## config.mk

```make
export PLATFORM = asap7
export DESIGN_NAME = sd_cmd_tx
export DESIGN_NICKNAME = d
export VERILOG_FILES = /design/src/rtl/sd_pkg.sv /design/src/rtl/sd_crc7.sv /design/src/rtl/sd_cmd_tx.sv
export SDC_FILE = /design/constraint.sdc
export NUM_CORES = 1
export LEC_CHECK = 0
export CAP_MARGIN = 20
export CORE_MARGIN = 1
export CORE_UTILIZATION = 30
export CORNER = WC
export DETAILED_ROUTE_END_ITERATION = 12
export DONT_BUFFER_PORTS = 1
export GPL_TIMING_DRIVEN = 0
export HOLD_SLACK_MARGIN = 6.0
export SETUP_SLACK_MARGIN = 10.0
export SYNTH_ARGS = -nofsm -noshare
export SYNTH_HDL_FRONTEND = slang
export SYNTH_HIERARCHICAL = 1
export SYNTH_MINIMUM_KEEP_SIZE = 0
export SYNTH_SLANG_ARGS = --single-unit
```

## constraint.sdc

```tcl
# times in ps, capacitances in fF
create_clock -name clk -period 1370 [get_ports clk]
set_input_delay 137 -clock clk [delete_from_list [all_inputs] [get_ports clk]]
set_output_delay 137 -clock clk [all_outputs]
set_load 2 [all_outputs]
```

## src/rtl/sd_pkg.sv

```systemverilog
// Shared definitions for the SPI-mode SD command path: FSM encoding,
// frame constants, common command numbers and the serial CRC7 step.
package sd_pkg;

  typedef enum logic [2:0] {
    IDLE    = 3'd0,
    FILL    = 3'd1,
    SEND    = 3'd2,
    HANDOFF = 3'd3,
    WAIT    = 3'd4,
    DONE    = 3'd5
  } sd_state_e;

  localparam logic [1:0] SD_START_BITS  = 2'b01;
  localparam logic [6:0] CRC7_POLY      = 7'h09;
  localparam logic [7:0] R1_TIMEOUT_VAL = 8'hFF;

  localparam logic [5:0] CMD0   = 6'd0;
  localparam logic [5:0] CMD8   = 6'd8;
  localparam logic [5:0] CMD55  = 6'd55;
  localparam logic [5:0] ACMD41 = 6'd41;

  // One serial step of CRC7 (x^7 + x^3 + 1), data bit fed MSB first.
  function automatic logic [6:0] crc7_step(input logic [6:0] crc, input logic din);
    logic fb;
    fb = din ^ crc[6];
    return {crc[5:0], 1'b0} ^ (fb ? CRC7_POLY : 7'h00);
  endfunction

endpackage

```

## src/rtl/sd_crc7.sv

```systemverilog
// Serial CRC7 accumulator. clr zeroes the register, en folds in one bit.
// Also used by the data path, so it knows nothing about command frames.
module sd_crc7
  import sd_pkg::*;
(
  input  logic       clk,
  input  logic       rst,
  input  logic       clr,
  input  logic       en,
  input  logic       din,
  output logic [6:0] crc
);

  logic [6:0] crc_q;
  logic [6:0] crc_d;

  // Next CRC value: clear has priority over an update.
  always_comb begin
    crc_d = crc_q;
    if (clr) begin
      crc_d = 7'h00;
    end else if (en) begin
      crc_d = crc7_step(crc_q, din);
    end
  end

  // CRC register.
  always_ff @(posedge clk) begin
    if (rst) begin
      crc_q <= 7'h00;
    end else begin
      crc_q <= crc_d;
    end
  end

  assign crc = crc_q;

endmodule

```

## src/rtl/sd_cmd_tx.sv

```systemverilog
// SPI-mode SD command transmitter. Sends optional 0xFF fill bytes and a
// 48-bit command frame on DI (MSB first, CRC7 computed on the fly), kicks
// the R1 parser with rp_start and returns its byte, or 0xFF plus timeout
// if the parser does not finish within TIMEOUT_CYC cycles.
//
// Handshake: start is a request sampled only in IDLE (no valid/ready
// back-pressure, no queuing); busy is high from the cycle after acceptance
// until done; done is a one-cycle pulse qualifying response and timeout,
// which are then held until the next accepted request.
module sd_cmd_tx
  import sd_pkg::*;
#(
  parameter int PRE_BYTES   = 1,
  parameter int TIMEOUT_CYC = 1024,
  parameter int TO_W        = 11
) (
  input  logic        clk,
  input  logic        rst,
  input  logic        start,
  input  logic [5:0]  cmd_index,
  input  logic [31:0] arg,
  output logic        DI,
  output logic        busy,
  output logic        done,
  output logic [7:0]  response,
  output logic        timeout,
  output logic        rp_start,
  input  logic        rp_finish,
  input  logic [7:0]  rp_response,
  output sd_state_e   dbg_state
);

  localparam int FILL_CYC = PRE_BYTES * 8;
  localparam int FILL_W   = (FILL_CYC > 1) ? $clog2(FILL_CYC) : 1;
  localparam logic [FILL_W-1:0] FILL_LAST = FILL_W'((FILL_CYC > 0) ? FILL_CYC - 1 : 0);
  // The counter is 0 in the first WAIT cycle; the exit decision is taken
  // in the cycle whose increment would make it reach TIMEOUT_CYC-1.
  localparam logic [TO_W-1:0] TO_LAST = TO_W'((TIMEOUT_CYC >= 2) ? TIMEOUT_CYC - 2 : 0);

  sd_state_e         state_q, state_d;
  logic [39:0]       hdr_q, hdr_d;        // start bits, index, argument
  logic [5:0]        bit_cnt_q, bit_cnt_d; // frame bit currently on DI
  logic [FILL_W-1:0] fill_cnt_q, fill_cnt_d;
  logic [TO_W-1:0]   to_cnt_q, to_cnt_d;
  logic [7:0]        response_q, response_d;
  logic              timeout_q, timeout_d;

  logic              accept;
  logic              crc_clr;
  logic              crc_en;
  logic [6:0]        crc;
  logic [2:0]        crc_sel;

  assign accept  = (state_q == IDLE) && start;
  assign crc_clr = accept;
  // Only the 40 header bits (frame bits 47..8) feed the CRC.
  assign crc_en  = (state_q == SEND) && (bit_cnt_q >= 6'd8);
  // Frame bits 7..1 carry crc[6..0].
  assign crc_sel = bit_cnt_q[2:0] - 3'd1;

  sd_crc7 u_crc7 (
    .clk (clk),
    .rst (rst),
    .clr (crc_clr),
    .en  (crc_en),
    .din (hdr_q[39]),
    .crc (crc)
  );

  // State register; reset abandons any frame in flight.
  always_ff @(posedge clk) begin
    if (rst) begin
      state_q <= IDLE;
    end else begin
      state_q <= state_d;
    end
  end

  // Next-state logic.
  always_comb begin
    state_d = state_q;
    case (state_q)
      IDLE:    if (start) state_d = (PRE_BYTES == 0) ? SEND : FILL;
      FILL:    if (fill_cnt_q == FILL_LAST) state_d = SEND;
      SEND:    if (bit_cnt_q == 6'd0) state_d = HANDOFF;
      HANDOFF: state_d = WAIT;
      WAIT:    if (rp_finish || (to_cnt_q == TO_LAST)) state_d = DONE;
      DONE:    state_d = IDLE;
      default: state_d = IDLE;
    endcase
  end

  // Datapath next values: latching, counters and result capture.
  always_comb begin
    hdr_d      = hdr_q;
    bit_cnt_d  = bit_cnt_q;
    fill_cnt_d = fill_cnt_q;
    to_cnt_d   = to_cnt_q;
    response_d = response_q;
    timeout_d  = timeout_q;
    case (state_q)
      IDLE: begin
        if (start) begin
          hdr_d      = {SD_START_BITS, cmd_index, arg};
          bit_cnt_d  = 6'd47;
          fill_cnt_d = '0;
          timeout_d  = 1'b0;
        end
      end
      FILL: begin
        fill_cnt_d = fill_cnt_q + FILL_W'(1);
      end
      SEND: begin
        bit_cnt_d = bit_cnt_q - 6'd1;
        if (bit_cnt_q >= 6'd8) begin
          hdr_d = {hdr_q[38:0], 1'b0};
        end
      end
      HANDOFF: begin
        to_cnt_d = '0;
      end
      WAIT: begin
        to_cnt_d = to_cnt_q + TO_W'(1);
        if (rp_finish) begin
          response_d = rp_response;
          timeout_d  = 1'b0;
        end else if (to_cnt_q == TO_LAST) begin
          response_d = R1_TIMEOUT_VAL;
          timeout_d  = 1'b1;
        end
      end
      default: ;
    endcase
  end

  // Datapath registers.
  always_ff @(posedge clk) begin
    if (rst) begin
      hdr_q      <= '0;
      bit_cnt_q  <= '0;
      fill_cnt_q <= '0;
      to_cnt_q   <= '0;
      response_q <= 8'h00;
      timeout_q  <= 1'b0;
    end else begin
      hdr_q      <= hdr_d;
      bit_cnt_q  <= bit_cnt_d;
      fill_cnt_q <= fill_cnt_d;
      to_cnt_q   <= to_cnt_d;
      response_q <= response_d;
      timeout_q  <= timeout_d;
    end
  end

  // Moore outputs decoded from the current state.
  always_comb begin
    DI       = 1'b1;
    busy     = 1'b0;
    done     = 1'b0;
    rp_start = 1'b0;
    case (state_q)
      FILL: begin
        busy = 1'b1;
      end
      SEND: begin
        busy = 1'b1;
        if (bit_cnt_q >= 6'd8) begin
          DI = hdr_q[39];
        end else if (bit_cnt_q != 6'd0) begin
          DI = crc[crc_sel];
        end
      end
      HANDOFF: begin
        busy     = 1'b1;
        rp_start = 1'b1;
      end
      WAIT: begin
        busy = 1'b1;
      end
      DONE: begin
        done = 1'b1;
      end
      default: ;
    endcase
  end

  assign response  = response_q;
  assign timeout   = timeout_q;
  assign dbg_state = state_q;

endmodule

```

; ---- Word level (Yosys, flattened, before mapping)
; Cells that the tools add are included.
[word_totals]
regBits = 79
elab_cells = 76
output_inout_bits = 16
in_bits = 50
[classes]
muxes = 28
bitwise = 2
n_lt_le_gt_ge = 2
addsub = 4
n_reduce_logical = 19
eq_ne = 13
[ops]
columns = operator, n
row1 = 40-bit 2-to-1 mux, 2
row2 = 40-bit case mux with 2 select lines, 1
row3 = 11-bit case mux with 2 select lines, 1
row4 = 8-bit 2-to-1 mux, 2
row5 = 3-bit 2-to-1 mux, 5
row6 = 3-bit case mux with 5 select lines, 1
row7 = 6-bit case mux with 2 select lines, 1
row8 = 11-bit by 1-bit adder with 11-bit output (second input constant), 1
row9 = 11-bit by 10-bit == test with 1-bit output (second input constant), 1
row10 = 1-bit 2-to-1 mux, 10
row11 = 2-bit nonzero test, 5
row12 = 3-bit == test (second input constant), 3
row13 = 7-bit bitwise XOR, 1
row14 = 3-bit by 2-bit == test with 1-bit output (second input constant), 2
row15 = 6-bit by 4-bit >= comparator with 1-bit output (second input constant), 1
row16 = 6-bit logical NOT, 1
row17 = 6-bit 2-to-1 mux, 1
row18 = 2-bit inequality test (second input constant), 3
row19 = 3-bit case mux with 2 select lines, 1
row20 = 2-bit AND reduction, 3
row21 = 3-bit AND reduction, 2
row22 = 6-bit nonzero test, 1
row23 = 6-bit by 1-bit subtractor with 6-bit output (second input constant), 1
row24 = 3-bit by 4-bit less-than comparator with 1-bit output (second input constant), 1
row25 = other kinds (15), 17

; ---- Depth between registers and ports, before layout
; Gate-level depths: netlist (run 1).
[depth]
ltp_word = 6
depth_mapped = 10
depth_no_buf = 6

; ---- By module
; The synthesis (run 1) kept the hierarchy.
[modules_own_cells]
columns = module, cells_each, n_inst, seq_area_each_um2, area_each_um2
row1 = sd_cmd_tx, 402, 1, 20.995, 55.083
row2 = sd_crc7, 42, 1, 2.041, 5.482

; ---- Worst setup path after synthesis (run 1)
; Ideal clock, no wire load.
[synth_path]
path_type = register -> register
startpoint = register state_q[0], in the netlist dbg_state[0]
endpoint = register u_crc7.crc_q[1], in the netlist u_crc7/crc[1]
arrival_ps = 452.9
setup_slack_ps = 890.3
synth_period_minus_slack_ps = 479.7
setup_ps = 26.9
path_stages_with_launch = 11
n_path_buf = 5
required_time_ps = 1343.1
cell_sequence = DFFHQNx1 > NAND2x1 > OR2x2 > BUFx2 > BUFx2 > NOR2x1 > BUFx6f > BUFx12f > NAND2x1 > OA211x2 > BUFx6f
[synth_via]
elab_cells_between_ends = 5
cone_classes = eq/ne: 1 / reduce/logical: 4
[synth_lines]
columns = item, line
row1 = "start, declared", sd_cmd_tx.sv:40  ; sd_state_e state_q, state_d;
row2 = "start signal, assigned", sd_cmd_tx.sv:75  ; state_q <= state_d;
row3 = 3-bit by 2-bit == test with 1-bit output, sd_cmd_tx.sv:57  ; assign crc_en = (state_q == SEND) && (bit_cnt_q >= 6'd8);
row4 = 1-bit logical AND, sd_cmd_tx.sv:57
row5 = via crc_en, sd_cmd_tx.sv:50  ; logic crc_en;
row6 = "end signal, assigned", sd_crc7.sv:32  ; crc_q <= crc_d;
row7 = "end, declared", sd_crc7.sv:14  ; logic [6:0] crc_q;
; The timed path passes the listed nets, and every way through them passes these cells.
; A chain may end at the register's enable or synchronous reset.

; ---- Worst setup path after layout (run 1)
[layout_path]
startpoint = register state_q[0], in the netlist dbg_state[0]
endpoint = output DI
[layout_via]
elab_chain_len = 2
[layout_rtl]
columns = item, line
row1 = 3-bit by 2-bit == test with 1-bit output, sd_cmd_tx.sv:161  ; case (state_q)
row2 = 1-bit 2-to-1 mux, sd_cmd_tx.sv:161
row3 = "end, declared", sd_cmd_tx.sv:22  ; output logic DI,
; Every way passes these cells.

==> flow_summary.ini, run 1 <==
[floorplan]
start_util = 0.305
pin_count = 66
rows = 52
die_height_um = 16.2
dieArea_um2 = 263
coreArea_um2 = 199
fp.dieW_um = 16.2

[timing]
skew_ps = 6.17
rsz0062_at_grt = no
hold_viol_final = 0
drv_slew = 0
period_share = 0.447
hold-worst-slack_ps = 47.8
setup_viol = 0
max_freq_mhz = 1630
final.min_clock_period_ps = 613
finalSetupTns_ps = 0
tightest_slew_ps = 120
setup_slack_ps = 757
relSlewSlack = 0.626

[drt]
drt-vias-per-instance = 7.01
drc_errors = 0
num_vias = 3951
drt_wl_total_um = 1160
ant_nets = 0
drt_iter0_markers = 93
wl_per_cell_um = 2.06
first_pass_iters = 3

[grt]
grt_use_total = 0.0550
grt_overflow = 0
grt_pass1_vias = 3877
grt_max_degree = 14
grt_pass1_wl_um = 1860

[logic_synthesis]
ys_ff_latch = 79
synth_most_common_cell = DFFHQNx1
netlist_top_cells_area = DFFHQNx1 38%, AOI211x1 11%, OA211x2 9.2%
syn_avg_cell_area_um2 = 0.136
syn_area_um2 = 60.6
ys_async_sr_fraction = 0
ys_top_cells_by_count = 79 x DFFHQNx1, 57 x NAND2x1, 48 x OA211x2, 47 x INVx1, 39 x AOI211x1
yosys_warnings = 33
synthesis.nets = 494
synth_area_leader_cell = DFFHQNx1
yosysUniqueCellTypes = 33
ys_seq_area_frac = 0.380
synth_cells = 444
yosysTopAreaCellShare = 0.380
yosys_most_used_dff = DFFHQNx1

[clock_network]
holdBufCountCts = 0
clock_sinks = 79
clk_path_buf_depth = 2
cts_resized = 0
htreeDepth = 3
cts_buffers = 9
cts_setup_buffers = 0
cts_root_buf = BUFx4
clock_latency_ps = 94
cts.clk_slew.worst_paths_ps = 37
cts_tree = built

[place]
dp_slack_ps = 843
io_buffers = 0
gp_congestion = 0.544
hpwl_um = 851
dp_cells = 548

[setup_path]
critPathMaxStageDelay_ps = 104
path_max_fanout = 10
setup.worst_path.class = reg2out
critPathLaunchType = flip-flop
cp_slowest_cell = DFFHQNx1
path_cells = NAND2x1, OR2x2, BUFx2, BUFx2, OR3x1, AND2x2
path_common_cell = BUFx2
cp-end-kind = output pin
crit_arrival_ps = 476
worstPathRequired_ps = 1233

[finish]
nets = 505
fill_cells = 885
drive_above_1_share = 0.307
instances_no_fill = 564
diodes = 0
area_delta_synth_final_pct = 8.84

[power_and_ir_drop]
power_uw = 202
peakVddDrop_mv = 0.791
leakagePower_nw = 746
power_density_nw_per_um2 = 3060

[flow_run]
maxCapViolations = 0

[run_status]
status = finished clean

[worst_hold_path]
hp-class = in2reg
final cells by class:
cell class / count / area (um2) / area share
buffer: 42 / 3.57 / 0.0542
clock buffer: 14 / 2.17 / 0.0330
clock inverter: 2 / 0.146 / 0.00221
inverter: 47 / 2.06 / 0.0312
multi-input combinational: 276 / 31.9 / 0.484
sequential: 79 / 23.0 / 0.349
tap: 104 / 3.03 / 0.0460
logic make-up after synthesis:
logic type,after synthesis,synth area share
AO/OA/AOI/OAI,138,0.307
XOR/XNOR,6,0.0161
buffers and inverters,89,0.0929
flip-flops,79,0.380
AND/OR/NAND/NOR,132,0.204
sequential cells by signal, summed over array words and instances (netlist names):
register / cells
hdr_q: 40
dbg_state: 3
timeout: 1
u_crc7/crc: 7
bit_cnt_q: 6
to_cnt_q: 11
response: 8
fill_cnt_q: 3
worst max-delay path, delay by kind of cell, from the launching register on:
kind,cells,cell delay [ps]
AND/OR/NAND/NOR,4,179
flip-flops,1,104
buffers and inverters,2,96
report_power, final:
part	internal, mW	switching, mW
registers	0.0765	0.00867
logic	0.0333	0.0388
clock network	0.0250	0.0188
total	0.135	0.0663
layout by cell type, fill, tap and decap left out, drive strengths merged, types with 2 or more instances in the layout:
cell | synthesis | routed
AO21 | 14 | 14
NOR2 | 14 | 14
OR2 | 4 | 4
AND3 | 12 | 12
AO221 | 2 | 2
AOI211 | 39 | 39
XNOR2 | 5 | 5
OR4 | 8 | 8
NOR3 | 4 | 4
AOI21 | 11 | 11
OA21 | 12 | 12
DFFHQN | 79 | 79
AND2 | 9 | 9
NAND2 | 57 | 57
OA211 | 48 | 48
OR3 | 17 | 17
AND4 | 3 | 3
BUF | 42 | 56
INV | 47 | 49
AOI221 | 8 | 8
OR5 | 2 | 2
OAI21 | 2 | 2
through the flow:
step,utilization,instance area (um2)
floorplan,-,60.6
global placement,0.320,63.6
detailed placement,0.320,63.6
CTS,0.332,65.9
global route,0.332,65.9
finish,0.332,65.9
path summary, 6_finish.rpt:
path | start | to | slack (ps) | cells past startpoint
max | dbg_state[0] | DI | 757 | 6
min | rp_response[6] | response[6] | 48 | 2
max reg2reg | dbg_state[0] | u_crc7/crc[2] | 837 | 10
min reg2reg | hdr_q[24] | hdr_q[24] | 84 | 1
per-layer routing:
| layer | GRT usage | part of all wire | wire length (um) | vias up |
|---|---|---|---|---|
| M7 | 0 | 0 | 0 | - |
| M5 | 0.0271 | 0.052 | 60 | 0 |
| M2 | 0.123 | 0.40 | 469 | 2163 |
| M4 | 0.0152 | 0.070 | 81 | 52 |
| M1 | - | - | - | 1580 |
| M3 | 0.104 | 0.47 | 549 | 156 |
| M6 | 0 | 0 | 0 | 0 |
No activity file was read; power rests on OpenSTA's default activity.
==> run 2: changes to the inputs <==
- clock period: 1370 -> 495 ps (I/O delays scaled with it)
==> flow_summary.ini, run 2 (synthesis gave the netlist of run 1 again) <==
[drt]
wl_per_cell_um = 1.88
drt_iter0_markers = 65
drc_errors = 0
dr.max_layer_used = M5
ant_nets = 0
num_vias = 4273
wl_m3_um = 600
m4_length_um = 88
drt_wl_total_um = 1200
drt-vias-per-instance = 6.68
m2Wirelength_um = 468
first_pass_iters = 3

[timing]
finalSetupTns_ps = 0
drv_slew = 0
period_share = 0.950
relSlewSlack = 0.630
hold_viol_final = 0
hold-worst-slack_ps = 14.1
final.min_clock_period_ps = 470
tightest_slew_ps = 119
skew_ps = 6.50
setup_slack_ps = 24.9
max_freq_mhz = 2130
setup_viol = 0
rsz0062_at_grt = yes

[place]
place_area_um2 = 63.6
io_buffers = 0
dp_slack_ps = -31.6
gp_congestion = 0.544
hpwl_um = 851

[floorplan]
rows = 52
die_height_um = 16.2
fp.dieW_um = 16.2
dieArea_um2 = 263
start_util = 0.305
pin_count = 66
coreArea_um2 = 199

[setup_path]
critPathLaunchType = flip-flop
path_max_fanout = 10
cp-end-kind = flip-flop
worstPathRequired_ps = 573
setup.worst_path.class = reg2reg
ff2ff_setup_slack_ps = 25
crit_arrival_ps = 548

[finish]
largest_register_ffs = 40
layout_commonest_cell = BUFx2
fill_cells = 880
final_cell_mix = 109 x BUFx2, 79 x DFFHQNx1, 56 x NAND2x1, 48 x OA211x2, 44 x INVx1
top_register = hdr_q
area_delta_synth_final_pct = 18.4
nets = 581
multiInputGateArea_um2 = 32.1
drive_above_1_share = 0.414
register_area_um2 = 23.0
final_cell_area_um2 = 71.7
diodes = 0

[power_and_ir_drop]
pwr-share-clk = 0.212
leakagePower_nw = 842
sw_frac_of_total = 0.330
peakVddDrop_mv = 2.29
switchingPower_uw = 190
power.internal_uw = 384
seqPwrFrac = 0.410
p_comb_frac = 0.378
power_density_nw_per_um2 = 8010
power_uw = 575

[flow_run]
maxCapViolations = 0

[clock_network]
cts_buffers = 9
htreeDepth = 3
cts_root_buf = BUFx4
cts.clk_slew.worst_paths_ps = 38
cts_tree = built
clk_path_buf_depth = 2
clock_sinks = 79
clock_latency_ps = 94

[grt]
grt_pass1_wl_um = 1960
grt_pass1_vias = 4282
grt_use_total = 0.0573
grt_overflow = 0
grt_max_degree = 14

[worst_hold_path]
hp-class = in2reg

[run_status]
status = finished clean
[run 2: worst max-delay path: stages, from the launching register on]
cell	delay [ps]
DFFHQNx1	99
NAND2x2	44
OR2x2	59
BUFx3	59
NOR2x1	35
BUFx6f	38
BUFx12f	30
NAND2x1	17
OA211x2	43
BUFx6f	24
[run 2: layout make-up]
| cell class | instances | share of cell area |
|---|---|---|
| plain buffers | 41 | 0.0496 |
| clock buffers | 14 | 0.0303 |
| clock inverters | 2 | 0.00203 |
| inverters | 47 | 0.0293 |
| multi-input cells | 276 | 0.447 |
| flip-flops and latches | 79 | 0.321 |
| well taps | 104 | 0.0423 |
| repair buffers | 77 | 0.0783 |
[run 2: layer usage]
layer / up-vias / track usage
M7: - / 0
M6: 0 / 0
M5: 0 / 0.0247
M4: 46 / 0.0172
M3: 168 / 0.114
M2: 2327 / 0.124
M1: 1732 / -
[run 2: through the flow]
stage               instances   util
CTS                       636  0.359
global route              640  0.361
global placement          548  0.320
finish                    640  0.361
floorplan                 444      -
detailed placement        548  0.320
[run 2: worst paths after layout]
| kind | start | endpoint | cells after the start |
|---|---|---|---|
| worst min-delay path | rst | to_cnt_q[8] | 3 |
| worst max register to register | dbg_state[0] | u_crc7/crc[1] | 9 |
| worst min register to register | hdr_q[24] | hdr_q[24] | 1 |
| worst max-delay path | dbg_state[0] | u_crc7/crc[1] | 9 |
[run 2: power groups by stage]
stage                     registers [mW]  clock network [mW]  logic [mW]
final                              0.236               0.122       0.217
after global placement             0.242                   0       0.199
after detailed placement           0.243                   0       0.201
after floorplan                    0.239                   0       0.180
after CTS                          0.236               0.124       0.217
after global routing               0.238               0.128       0.230
[run 2: repair_timing]
action / in CTS / in global routing
setup buffers: 2 / 1
endpoints found under the hold margin: 53 / 2
pin swaps: 1 / 2
gates cloned: 0 / 0
gates resized for setup: 5 / 4
hold buffers: 71 / 3
setup endpoints to repair: 8 / 9
==> run 3: changes to the inputs <==
- PLACE_DENSITY: default -> 0.48
==> flow_summary.ini, run 3 (synthesis gave the netlist of run 1 again) <==
[run_status]
status = finished clean

[place]
hpwl_um = 867
gp_congestion = 0.531
io_buffers = 0

[power_and_ir_drop]
sw_frac_of_total = 0.338
power_density_nw_per_um2 = 8000
seqPwrFrac = 0.410
power.internal_uw = 379
pwr-share-clk = 0.209
peakVddDrop_mv = 1.85
switchingPower_uw = 194
leakagePower_nw = 841
p_comb_frac = 0.380

[finish]
drive_above_1_share = 0.411
area_delta_synth_final_pct = 18.4
final_cell_mix = 108 x BUFx2, 79 x DFFHQNx1, 55 x NAND2x1, 48 x OA211x2, 46 x INVx1
diodes = 0
final_util = 0.361
nets = 580
largest_register_ffs = 40
layout_commonest_cell = BUFx2
fill_cells = 954
top_register = hdr_q

[drt]
first_pass_iters = 3
ant_nets = 0
drt_iter0_markers = 88
drc_errors = 0
num_vias = 4178
wl_per_cell_um = 1.94
drt-vias-per-instance = 6.54
drt_wl_total_um = 1240

[grt]
grt_pass1_wl_um = 2000
grt_overflow = 0
grt_use_total = 0.0587
grt_pass1_vias = 4187
grt_max_degree = 15

[timing]
max_freq_mhz = 2130
drv_slew = 0
relSlewSlack = 0.625
skew_ps = 7.38
tightest_slew_ps = 120
period_share = 0.951
final.min_clock_period_ps = 471
finalSetupTns_ps = 0
setup_viol = 0
hold_viol_final = 0
rsz0062_at_grt = yes

[clock_network]
cts_tree = built
clock_latency_ps = 96
clk_path_buf_depth = 2
htreeDepth = 3
cts_root_buf = BUFx4
cts.clk_slew.worst_paths_ps = 42
cts_buffers = 9
clock_sinks = 79

[setup_path]
crit_arrival_ps = 421
cp_slowest_cell = DFFHQNx1
path_cells = INVx1, AO21x1, OA211x2, OR4x1, AND2x2
setup.worst_path.class = reg2out
cp_top_family = flip-flops
cp_num_buf_inv = 1
critPathMaxStageDelay_ps = 102
cp-end-kind = output pin
path_max_fanout = 5
critPathLaunchType = flip-flop
worstPathRequired_ps = 446

[floorplan]
dieArea_um2 = 263
fp.dieW_um = 16.2
start_util = 0.305
die_height_um = 16.2
coreArea_um2 = 199
pin_count = 66
rows = 52

[flow_run]
maxCapViolations = 0

[worst_hold_path]
hp-class = in2reg
-- run 3: power by group through the flow --
stage / Sequential (mW) / Clock, mW / Combinational (mW)
after floorplan: 0.239 / 0 / 0.180
after global placement: 0.242 / 0 / 0.201
after detailed placement: 0.242 / 0 / 0.202
after CTS: 0.236 / 0.123 / 0.217
after global routing: 0.238 / 0.128 / 0.232
final: 0.236 / 0.120 / 0.218
-- run 3: layout make-up --
type | count | area, um2 | share of cell area
Buffer | 41 | 3.56 | 0.0496
Clock buffer | 12 | 1.91 | 0.0266
Clock inverter | 4 | 0.365 | 0.00508
Inverter | 47 | 2.07 | 0.0289
Multi-Input combinational cell | 276 | 32.2 | 0.449
Sequential cell | 79 | 23.0 | 0.321
Tap cell | 104 | 3.03 | 0.0423
Timing Repair Buffer | 76 | 5.54 | 0.0772
-- run 3: final timing paths --
kind	from	endpoint	slack, ps	depth (start not counted)
worst max-delay path	bit_cnt_q[1]	DI	24	5
worst min-delay path	rst	to_cnt_q[8]	9	3
worst max register to register	to_cnt_q[0]	to_cnt_q[10]	40	7
worst min register to register	hdr_q[24]	hdr_q[24]	84	1
-- run 3: repair_timing --
| action | in CTS | in global routing |
|---|---|---|
| pin swaps | 0 | 0 |
| endpoints found under the setup margin | 8 | 10 |
| hold buffers | 71 | 1 |
| hold endpoints to repair | 53 | 1 |
| resized for setup | 4 | 5 |
| setup buffers | 2 | 2 |
-- run 3: layer usage --
layer	vias up	track usage	wire length, um
M6	0	0	0
M4	50	0.0179	79
M7	-	0	0
M2	2249	0.135	536
M5	0	0.0253	53
M3	150	0.110	571
M1	1729	-	-
-- run 3: worst register-to-register path: cells and delay by family, from the launching register on --
family	cells	stage delay, ps
buffers and inverters	2	77
DFF	1	86
and+or+nand+nor	4	256
AOI/OAI and AO/OA	1	15
-- run 3: metrics by stage --
step | worst slack [ps] | instances | instance area, um2 | power [mW] | hold WS (ps)
after floorplan | 15.3 | 444 | 60.6 | 0.419 | 62.8
after global placement | -41.8 | 548 | 63.6 | 0.444 | 63.7
after detailed placement | -37.7 | 548 | 63.6 | 0.444 | 64.5
after CTS | 11.5 | 636 | 71.2 | 0.576 | 8.07
after global routing | 4.22 | 639 | 71.7 | 0.598 | 7.67
final | 24.5 | 639 | 71.7 | 0.574 | 9.44
